**config.mk**
```make
export PLATFORM = asap7
export DESIGN_NAME = inst_fetch_queue
export DESIGN_NICKNAME = d
export VERILOG_FILES = /design/src/rtl/inst_fetch_queue.sv
export SDC_FILE = /design/constraint.sdc
export NUM_CORES = 1
export LEC_CHECK = 0
export BUFFER_PORTS_ARGS = -buffer_cell BUFx2_ASAP7_75t_R
export CAP_MARGIN = 25
export CORE_MARGIN = 2.5
export CORE_UTILIZATION = 55
export CORNER = TC
export DETAILED_ROUTE_END_ITERATION = 7
export GPL_TIMING_DRIVEN = 0
export MAX_ROUTING_LAYER = M5
export PLACE_DENSITY = 0.86
export RECOVER_POWER = 50
export REMOVE_ABC_BUFFERS = 1
export SYNTH_ARGS = -nofsm -noshare
export SYNTH_HDL_FRONTEND = slang
export SYNTH_SLANG_ARGS = --single-unit
```
**constraint.sdc**
```tcl
# times in ps, capacitances in fF
create_clock -name clk -period 860 [get_ports clk]
set_input_delay 172 -clock clk [delete_from_list [all_inputs] [get_ports clk]]
set_output_delay 172 -clock clk [all_outputs]
set_load 1 [all_outputs]
```
**src/rtl/inst_fetch_queue.sv**
```systemverilog
// Instruction fetch queue: buffers fetched words between the fetch port and the
// way0 decoder, tags each one with a rolling 2-bit pID and issues in program order.
module inst_fetch_queue #(
  parameter int DEPTH = 4,
  parameter int PTR_W = $clog2(DEPTH)
) (
  input  logic             clk,
  input  logic             rst,
  input  logic             fetch_valid_i,
  input  logic [31:0]      fetch_inst_i,
  input  logic [31:0]      fetch_addr_i,
  output logic             fetch_ready_o,
  input  logic             flush_i,
  output logic             valid_o,
  output logic [31:0]      inst_o,
  output logic [31:0]      instAddr_o,
  output logic [1:0]       way0_pID_o,
  input  logic             ready_i,
  output logic [PTR_W:0]   count_o
);

  localparam logic [PTR_W:0] FULL_CNT = (PTR_W+1)'(DEPTH);

  logic [31:0]      inst_mem [DEPTH];
  logic [31:0]      addr_mem [DEPTH];
  logic [1:0]       pid_mem  [DEPTH];
  logic [PTR_W-1:0] wr_ptr;
  logic [PTR_W-1:0] rd_ptr;
  logic [PTR_W:0]   count;
  logic [1:0]       pid_cnt;
  logic             enq;
  logic             deq;

  // Ready depends on stored occupancy only, so a full queue cannot take a
  // word even when the head drains in the same cycle.
  assign fetch_ready_o = (count != FULL_CNT);
  assign valid_o       = (count != '0);
  assign enq           = fetch_valid_i && fetch_ready_o && !flush_i;
  assign deq           = valid_o && ready_i && !flush_i;

  assign inst_o     = inst_mem[rd_ptr];
  assign instAddr_o = addr_mem[rd_ptr];
  assign way0_pID_o = pid_mem[rd_ptr];
  assign count_o    = count;

  always_ff @(posedge clk or posedge rst) begin
    if (rst) begin
      wr_ptr  <= '0;
      rd_ptr  <= '0;
      count   <= '0;
      pid_cnt <= '0;
      for (int i = 0; i < DEPTH; i++) begin
        inst_mem[i] <= '0;
        addr_mem[i] <= '0;
        pid_mem[i]  <= '0;
      end
    end else if (flush_i) begin
      // Stale entries stay in storage; they are unreachable once count is 0.
      wr_ptr  <= '0;
      rd_ptr  <= '0;
      count   <= '0;
      pid_cnt <= '0;
    end else begin
      if (enq) begin
        inst_mem[wr_ptr] <= fetch_inst_i;
        addr_mem[wr_ptr] <= fetch_addr_i;
        pid_mem[wr_ptr]  <= pid_cnt;
        wr_ptr           <= wr_ptr + PTR_W'(1);
        pid_cnt          <= pid_cnt + 2'd1;
      end
      if (deq) begin
        rd_ptr <= rd_ptr + PTR_W'(1);
      end
      case ({enq, deq})
        2'b10:   count <= count + (PTR_W+1)'(1);
        2'b01:   count <= count - (PTR_W+1)'(1);
        default: count <= count;
      endcase
    end
  end

endmodule

```
==> reports/results.txt, run 1 <==
result of the run: finished with violations
violations in the final reports: max-slew violations
part of the power in combinational logic: 0.363
Max Cap Violations: 0
post-detailed-route via-to-cell ratio: 7.177
number of gates resized after cts: 0
IO Count: 140
Skew-Pair Late Insertion Delay: 94 ps
clock network power share: 0.207
Max stage delay on crit path: 97 ps
skew final: 6.631 ps
Chip Height: 24.84 um
DR pass1 iterations: 4
count of buffers added by post-CTS timing repair for setup: 0
unrepaired setup endpoints after global routing: no
CP Launch Type: flip-flop
final standard cell utilization of the core: 0.6411
max-slew violation count: 50
DRC errors left: 0
routed wire length per instance: 2.218 um
Data required, critical path: 688 ps
unique cell type count in the Yosys netlist: 26
Layout Cells excl Fill: 2111
fraction of layout instances using a drive strength above 1: 0.2974
share of flip-flops with an asynchronous set or reset after synthesis: 1.000
power consumption: 1.394 mW
critical path fanouts, max: 16
Worst slew margin: -0.2895
width of the die: 24.84 um
switching power summed over all nets: 0.4095 mW
crit-path most repeated cell: BUFx10_ASAP7_75t_R
Layout fillers: 1852
largest vdd supply drop: 1542 uV
number of failing hold endpoints at the final stage: 0
DRC marker count from the first detailed-route iteration: 427
Critical Path, Cell by Cell: BUFx2 -> BUFx10 -> BUFx10 -> BUFx10 -> BUFx10 -> BUFx10 -> NAND2x1 -> OA211x2 -> AO21x1 -> BUFx2
leakage power: 179.3 nW
total routed wirelength: 4683 um
actual transition at the worst max-transition pin: 412.7 ps
number of setup violations in the final report: 0
number of buffers created by CTS: 35
Floorplan Core Area: 384.2 um2
hpwl dp: 3131 um
worst hold slack across all endpoints: 58.08 ps
clock tree root buffer cell: BUFx4_ASAP7_75t_R
total power density per cell area: 5659 mW/mm2
Crit path buffers/inverters: 7
number of placement rows: 72
cell count after placement: 2055
amount of wire on M3 after detailed routing: 2239 um
count of state elements after synthesis: 273
detailed-route via count: 15150
global-route total usage across every layer: 0.1163
post-synthesis cell area: 216.6 um2
most frequent cells after synthesis: AO21x1_ASAP7_75t_R, DFFASRHQNx1_ASAP7_75t_R, INVx1_ASAP7_75t_R, OA21x2_ASAP7_75t_R, BUFx2_ASAP7_75t_R
library cell occupying the most area in the post-synthesis netlist: DFFASRHQNx1_ASAP7_75t_R
total routed wire length on the M2 layer: 1537 um
number of antenna cells inserted: 0
Final min period: 686.4 ps
Crit path max-delay family: buffers and inverters
Max Used Layer: M5
gate count of the mapped netlist: 1577
leading post-synthesis cells by cell area: DFFASRHQNx1_ASAP7_75t_R, AO21x1_ASAP7_75t_R, OA21x2_ASAP7_75t_R
register area share after synthesis: 0.4779
Port Buf Inserts: 139
largest net degree at the start of global routing: 69
maximum root-to-sink buffer count: 3
number of nets at the end of the flow: 2021
synth warn: 1
M4 Wirelength: 722 um
average footprint of a synthesized cell: 0.1373 um2
slowest CP cell: DFFASRHQNx1_ASAP7_75t_R
Num Clock Sinks: 273
classification of the worst-slack hold path: flip-flop to flip-flop
remaining global-route overflow: 0
type of element capturing the critical path: primary output
last weighted congestion value of the routability-driven placer: 0.5734
floorplan die area: 617.2 um2
Cell Int Power: 0.9842 mW
Flop pwr share: 0.430
crit share post-route: 0.7981
number of global-route vias before repair: 13900
cell with the most instances after synthesis: AO21x1_ASAP7_75t_R
Worst-path clk slew: 15 ps
kind of critical path: flip-flop to primary output
DRT antenna net count: 0
wire length of the first global-routing pass: 7328 um
maximum clock frequency: 1457 MHz
CTS HTree Levels: 2
worst path arrival time: 514 ps
area fraction of the dominant cell type after synthesis: 0.4779
initial core utilization: 0.5637
switch share: 0.2938
total of hold buffers inserted after clock tree synthesis: 0
layout overhead on the synthesized area: 13.73%
main flop type after synthesis: DFFASRHQNx1_ASAP7_75t_R
TritonCTS clock tree: built
through the flow:
step / setup TNS, ps / setup slack (ps) / area [um2]
4_1_cts: 0 / 197.2 / 247.9
3_5_place_dp: 0 / 300.9 / 240.4
6_report: 0 / 173.6 / 246.3
5_1_grt: 0 / 150.0 / 246.3
3_3_place_gp: -177243 / -612.1 / 227.1
2_1_floorplan: -43574 / -381.9 / 212.8
power by group through the flow:
| stage | Clock (mW) | Sequential, mW | Combinational, mW |
|---|---|---|---|
| floorplan | 0 | 0.610 | 0.419 |
| global placement | 0 | 0.618 | 0.490 |
| detailed placement | 0 | 0.607 | 0.504 |
| CTS | 0.290 | 0.599 | 0.507 |
| global route | 0.303 | 0.606 | 0.534 |
| finish | 0.288 | 0.599 | 0.506 |
per-layer routing:
| layer | vias up | track usage |
|---|---|---|
| M1 | 5640 | - |
| M2 | 8287 | 0.2084 |
| M3 | 1095 | 0.1743 |
| M4 | 128 | 0.03169 |
| M7 | - | - |
| M6 | 0 | - |
| M5 | 0 | 0.02328 |
registers in the layout (all words and copies together) (netlist names):
register	flops
pid_mem	8
inst_mem	128
pid_cnt	2
rd_ptr	2
addr_mem	128
wr_ptr	2
count_o	3
cells by family after synthesis:
group           share of synthesized area
compound gates                     0.3250
buf+inv                            0.1274
flops                              0.4779
simple gates                      0.06806
xor+xnor                         0.001481
other cells                     0.0002020
cell usage in the layout (no fill, tap or decap), drive strengths merged:
cell and instances:
XOR2 1, OA211 67, OR3 7, NAND2 71, DFFASRHQN 273, AOI21 8
AOI211 2, AND3 10, AOI22 1, NOR3 2, TIEHI 273, OA21 259
BUF 248, AO21 394, OR2 2, AND4 1, XNOR2 1, AND2 3
OAI21 2, INV 274, NOR2 68
path summary, 6_finish.rpt:
kind / endpoint / slack [ps] / cells after the start / startpoint
worst max-delay path: inst_o[12] / 174 / 10 / rd_ptr[0]$_DFFE_PP0P_
worst min-delay path: pid_mem[7]$_DFFE_PP0P_ / 58 / 1 / pid_mem[7]$_DFFE_PP0P_
worst max register to register: addr_mem[118]$_DFFE_PP0P_ / 306 / 8 / count_o[0]$_DFFE_PP0P_
worst min register to register: pid_mem[7]$_DFFE_PP0P_ / 58 / 1 / pid_mem[7]$_DFFE_PP0P_
max in group asynchronous: inst_mem[100]$_DFFE_PP0P_ / 246 / 4 / rst
min in group asynchronous: inst_mem[77]$_DFFE_PP0P_ / 185 / 2 / rst
area by class of cell:
| type | instances | area [um2] | share of cell area |
|---|---|---|---|
| flip-flops and latches | 273 | 103.5 | 0.4201 |
| multi-input cells | 899 | 85.21 | 0.3459 |
| repair buffers | 199 | 22.10 | 0.08974 |
| tie cells | 273 | 11.94 | 0.04848 |
| inverters | 271 | 11.87 | 0.04818 |
| clock buffers | 49 | 7.290 | 0.02960 |
| well taps | 144 | 4.199 | 0.01705 |
| clock inverters | 3 | 0.2187 | 0.0008879 |
(Power assumes the default switching activity.)
==> run 2: changes to the inputs <==
--- a/config.mk
+++ b/config.mk
@@ -5,15 +5,16 @@
 export SDC_FILE = /design/constraint.sdc
 export NUM_CORES = 1
 export LEC_CHECK = 0
+export ABC_AREA = 1
 export BUFFER_PORTS_ARGS = -buffer_cell BUFx2_ASAP7_75t_R
 export CAP_MARGIN = 25
 export CORE_MARGIN = 2.5
-export CORE_UTILIZATION = 55
+export CORE_UTILIZATION = 54
 export CORNER = TC
 export DETAILED_ROUTE_END_ITERATION = 7
 export GPL_TIMING_DRIVEN = 0
 export MAX_ROUTING_LAYER = M5
-export PLACE_DENSITY = 0.86
+export PLACE_DENSITY = 0.85
 export RECOVER_POWER = 50
 export REMOVE_ABC_BUFFERS = 1
 export SYNTH_ARGS = -nofsm -noshare
==> constraint.sdc (replaced) <==
# times in ps, capacitances in fF
create_clock -name clk -period 590 [get_ports clk]
set_input_delay 118 -clock clk [delete_from_list [all_inputs] [get_ports clk]]
set_output_delay 118 -clock clk [all_outputs]
set_load 1 [all_outputs]
==> run 2 against run 1 <==
Net effect:
- clock skew decreased by 0.67 ps
- hold slack got worse by 8.0 ps
- clock power grew 58%
- wire length shrank 13%
- combinational power decreased by 7.5%
- the flow now finishes without violations
- largest cell class unchanged
- via count down 12%
- critical endpoint is now inst_o[21]
- sequential cell count unchanged
- synthesized cell count shrank 17%
- core utilization is 1.2 points higher
- die area fell by 3.8%
==> reports/results.txt, run 2 <==
skew final: 5.965 ps (was 6.631 ps)
number of placement rows: 70 (was 72)
wire length of the first global-routing pass: 6476 um (was 7328 um)
Final min period: 553.7 ps
final worst setup slack: 36.29 ps (was 173.6 ps)
most frequent cells after synthesis: NAND2x1_ASAP7_75t_R, DFFASRHQNx1_ASAP7_75t_R, AO21x1_ASAP7_75t_R, OAI21x1_ASAP7_75t_R, BUFx2_ASAP7_75t_R (was AO21x1_ASAP7_75t_R, DFFASRHQNx1_ASAP7_75t_R, INVx1_ASAP7_75t_R, OA21x2_ASAP7_75t_R, BUFx2_ASAP7_75t_R)
number of failing hold endpoints at the final stage: 0 (unchanged)
Critical Path, Cell by Cell: BUFx10 -> INVx4 -> BUFx24 -> AO21x1 -> AO21x1 -> NAND2x1 -> BUFx2 (was BUFx2 -> BUFx10 -> BUFx10 -> BUFx10 -> BUFx10 -> BUFx10 -> NAND2x1 -> OA211x2 -> AO21x1 -> BUFx2)
Worst-path clk slew: 16 ps (was 15 ps)
most common library cell in the layout ignoring fill and taps: NAND2x1_ASAP7_75t_R (was AO21x1_ASAP7_75t_R)
actual transition at the worst max-transition pin: 278.7 ps (was 412.7 ps)
gate count of the mapped netlist: 1302 (was 1577)
number of antenna cells inserted: 0 (unchanged)
synth warn: 1 (unchanged)
cell with the most instances after synthesis: NAND2x1_ASAP7_75t_R (was AO21x1_ASAP7_75t_R)
post-detailed-route via-to-cell ratio: 7.136 (was 7.177)
kind of critical path: flip-flop to primary output (unchanged)
area fraction of the dominant cell type after synthesis: 0.5111 (was 0.4779)
clock tree root buffer cell: BUFx4_ASAP7_75t_R (unchanged)
critical path depth: 7 (was 10)
critical path fanouts, max: 69 (was 16)
Chip Height: 24.36 um (was 24.84 um)
main flop type after synthesis: DFFASRHQNx1_ASAP7_75t_R (unchanged)
TritonCTS clock tree: built (unchanged)
Crit path buffers/inverters: 4 (was 7)
Num Clock Sinks: 273 (unchanged)
Hold Crit Depth: 3 (was 1)
leakage power: 175.9 nW (was 179.3 nW)
largest net degree at the start of global routing: 70 (was 69)
unique cell type count in the Yosys netlist: 22 (was 26)
maximum clock frequency: 1806 MHz
pre-CTS setup slack: 71.92 ps (was 300.9 ps)
total of hold buffers inserted after clock tree synthesis: 0 (unchanged)
total area of multi-input combinational cells: 87.61 um2 (was 85.21 um2)
CP Launch Type: flip-flop (unchanged)
count of state elements after synthesis: 273 (unchanged)
type of element capturing the critical path: primary output (unchanged)
Skew-Pair Late Insertion Delay: 96 ps (was 94 ps)
Max stage delay on crit path: 76 ps (was 97 ps)
Max Cap Violations: 0 (unchanged)
fraction of layout instances using a drive strength above 1: 0.1561 (was 0.2974)
initial core utilization: 0.5558 (was 0.5637)
final standard cell utilization of the core: 0.6534 (was 0.6411)
floorplan die area: 593.6 um2 (was 617.2 um2)
DRC marker count from the first detailed-route iteration: 269 (was 427)
DR pass1 iterations: 4 (unchanged)
DRC errors left: 0 (unchanged)
Data required, critical path: 472 ps (was 688 ps)
classification of the worst-slack hold path: primary input to flip-flop (was flip-flop to flip-flop)
total power density per cell area: 7870 mW/mm2 (was 5659 mW/mm2)
detailed-route via count: 13340 (was 15150)
leading post-synthesis cells by cell area: DFFASRHQNx1_ASAP7_75t_R, OAI21x1_ASAP7_75t_R, NAND2x1_ASAP7_75t_R (was DFFASRHQNx1_ASAP7_75t_R, AO21x1_ASAP7_75t_R, OA21x2_ASAP7_75t_R)
slowest CP cell: DFFASRHQNx1_ASAP7_75t_R (unchanged)
register area share after synthesis: 0.5111 (was 0.4779)
most used cells in the layout excluding fill and tap cells: NAND2x1_ASAP7_75t_R, DFFASRHQNx1_ASAP7_75t_R, TIEHIx1_ASAP7_75t_R (was AO21x1_ASAP7_75t_R, DFFASRHQNx1_ASAP7_75t_R, TIEHIx1_ASAP7_75t_R)
worst path arrival time: 436 ps (was 514 ps)
max-slew violation count: 0 (was 50)
number of setup violations in the final report: 0 (unchanged)
Crit path max-delay family: buffers and inverters (unchanged)
crit share post-route: 0.9385
unrepaired setup endpoints after global routing: no (unchanged)
largest vdd supply drop: 2074 uV (was 1542 uV)
last weighted congestion value of the routability-driven placer: 0.5749 (was 0.5734)
number of nets at the end of the flow: 1775 (was 2021)
sequential cell area: 103.5 um2 (unchanged)
Layout fillers: 1778 (was 1852)
crit-path most repeated cell: AO21x1_ASAP7_75t_R (was BUFx10_ASAP7_75t_R)
number of global-route vias before repair: 12360 (was 13900)
cell count after placement: 1807 (was 2055)
remaining global-route overflow: 0 (unchanged)
worst hold slack across all endpoints: 50.06 ps (was 58.08 ps)
Layout Cells excl Fill: 1870 (was 2111)
Floorplan Core Area: 364.4 um2 (was 384.2 um2)
average footprint of a synthesized cell: 0.1555 um2 (was 0.1373 um2)
biggest registers after layout: addr_mem: 128 flops, inst_mem: 128 flops, pid_mem: 8 flops (unchanged)
Worst slew margin: 0.1291 (was -0.2895)
total negative setup slack: 0 ps (unchanged)
global-route total usage across every layer: 0.1078 (was 0.1163)
CTS HTree Levels: 2 (unchanged)
post-synthesis cell area: 202.5 um2 (was 216.6 um2)
number of buffers created by CTS: 34 (was 35)
share of flip-flops with an asynchronous set or reset after synthesis: 1.000 (unchanged)
depth of the worst register-to-register path: 11 (was 8)
Port Buf Inserts: 139 (unchanged)
DRT antenna net count: 0 (unchanged)
layout overhead on the synthesized area: 17.57% (was 13.73%)
total routed wirelength: 4065 um (was 4683 um)
width of the die: 24.36 um (was 24.84 um)
library cell occupying the most area in the post-synthesis netlist: DFFASRHQNx1_ASAP7_75t_R (unchanged)
maximum root-to-sink buffer count: 3 (unchanged)
result of the run: completed (was finished with violations)
IO Count: 140 (unchanged)
routed wire length per instance: 2.174 um (was 2.218 um)
hpwl dp: 2932 um (was 3131 um)
[run 2: cell types whose count changed after synthesis, sizes merged, moves of 5 or more]
cell / previous run / this run
AND3: 10 / 5
OA211: 67 / 0
OR3: 7 / 0
OA21: 259 / 1
INV: 271 / 18
NAND2: 71 / 343
BUF: 133 / 104
OAI21: 2 / 269
NOR2: 68 / 10
AOI21: 8 / 3
AO21: 394 / 270
[run 2: worst register-to-register path: stages (launching register included)]
cell                     delay [ps]
DFFASRHQNx1_ASAP7_75t_R          73
NAND2x1_ASAP7_75t_R              41
INVx1_ASAP7_75t_R                24
AOI21x1_ASAP7_75t_R              44
NAND2x2_ASAP7_75t_R              25
NOR2x2_ASAP7_75t_R               62
BUFx16f_ASAP7_75t_R              49
BUFx12f_ASAP7_75t_R              27
BUFx12_ASAP7_75t_R               38
BUFx16f_ASAP7_75t_R              30
NAND2x1_ASAP7_75t_R              26
OAI21x1_ASAP7_75t_R              10
[run 2: power by group]
| group | switching, mW | leakage [nW] | internal, mW |
|---|---|---|---|
| combinational | 0.228 | 116 | 0.239 |
| clock | 0.191 | 11.1 | 0.265 |
| sequential | 0.154 | 48.8 | 0.796 |
| total | 0.573 | 176 | 1.30 |
[run 2: what timing repair did]
action | CTS | global route
setup buffers | 0 | 3
endpoints found under the setup margin | 0 | 24
resized for setup | 0 | 0
[run 2: stage by stage]
stage          cell area [um2]  power [mW]
3_5_place_dp             232.1       1.441
2_1_floorplan            204.0       1.308
5_1_grt                  238.1       1.941
6_report                 238.1       1.874
3_3_place_gp             218.2       1.444
4_1_cts                  240.6       1.888
[run 2: area by class of cell]
class	instances	share of cell area
Clock buffer	60	0.03583
Multi-Input combinational cell	906	0.3680
Inverter	18	0.003797
Timing Repair Buffer	200	0.09039
Tap cell	140	0.01715
Sequential cell	273	0.4347
Tie cell	273	0.05016
[run 2: cells by family after synthesis]
group,count (synthesis),share of synthesized area
and+or+nand+nor,362,0.1586
AOI/OAI and AO/OA,543,0.2738
DFF,273,0.5111
buffers and inverters,122,0.05551
xor gates and xnor gates,1,0.0007920
other,1,0.0002160
[run 2: final timing paths]
check / from / to / slack (ps)
max: rd_ptr[0]$_DFFE_PP0P_ / inst_o[21] / 36
min in group asynchronous: rst / inst_mem[14]$_DFFE_PP0P_ / 60
min reg2reg: inst_mem[74]$_DFFE_PP0P_ / inst_mem[74]$_DFFE_PP0P_ / 55
max in group asynchronous: rst / pid_mem[3]$_DFFE_PP0P_ / 181
max reg2reg: count_o[0]$_DFFE_PP0P_ / addr_mem[3]$_DFFE_PP0P_ / 119
min: fetch_addr_i[16] / addr_mem[48]$_DFFE_PP0P_ / 50
[run 2: per-layer routing]
metal	vias up	global-route usage	routed length (um)	part of all wire
M4	136	0.03250	501	0.12
M5	0	0.02624	188	0.046
M3	796	0.1631	2026	0.50
M1	4892	-	-	-
M6	0	-	0	0
M7	-	-	0	0
M2	7520	0.1842	1349	0.33
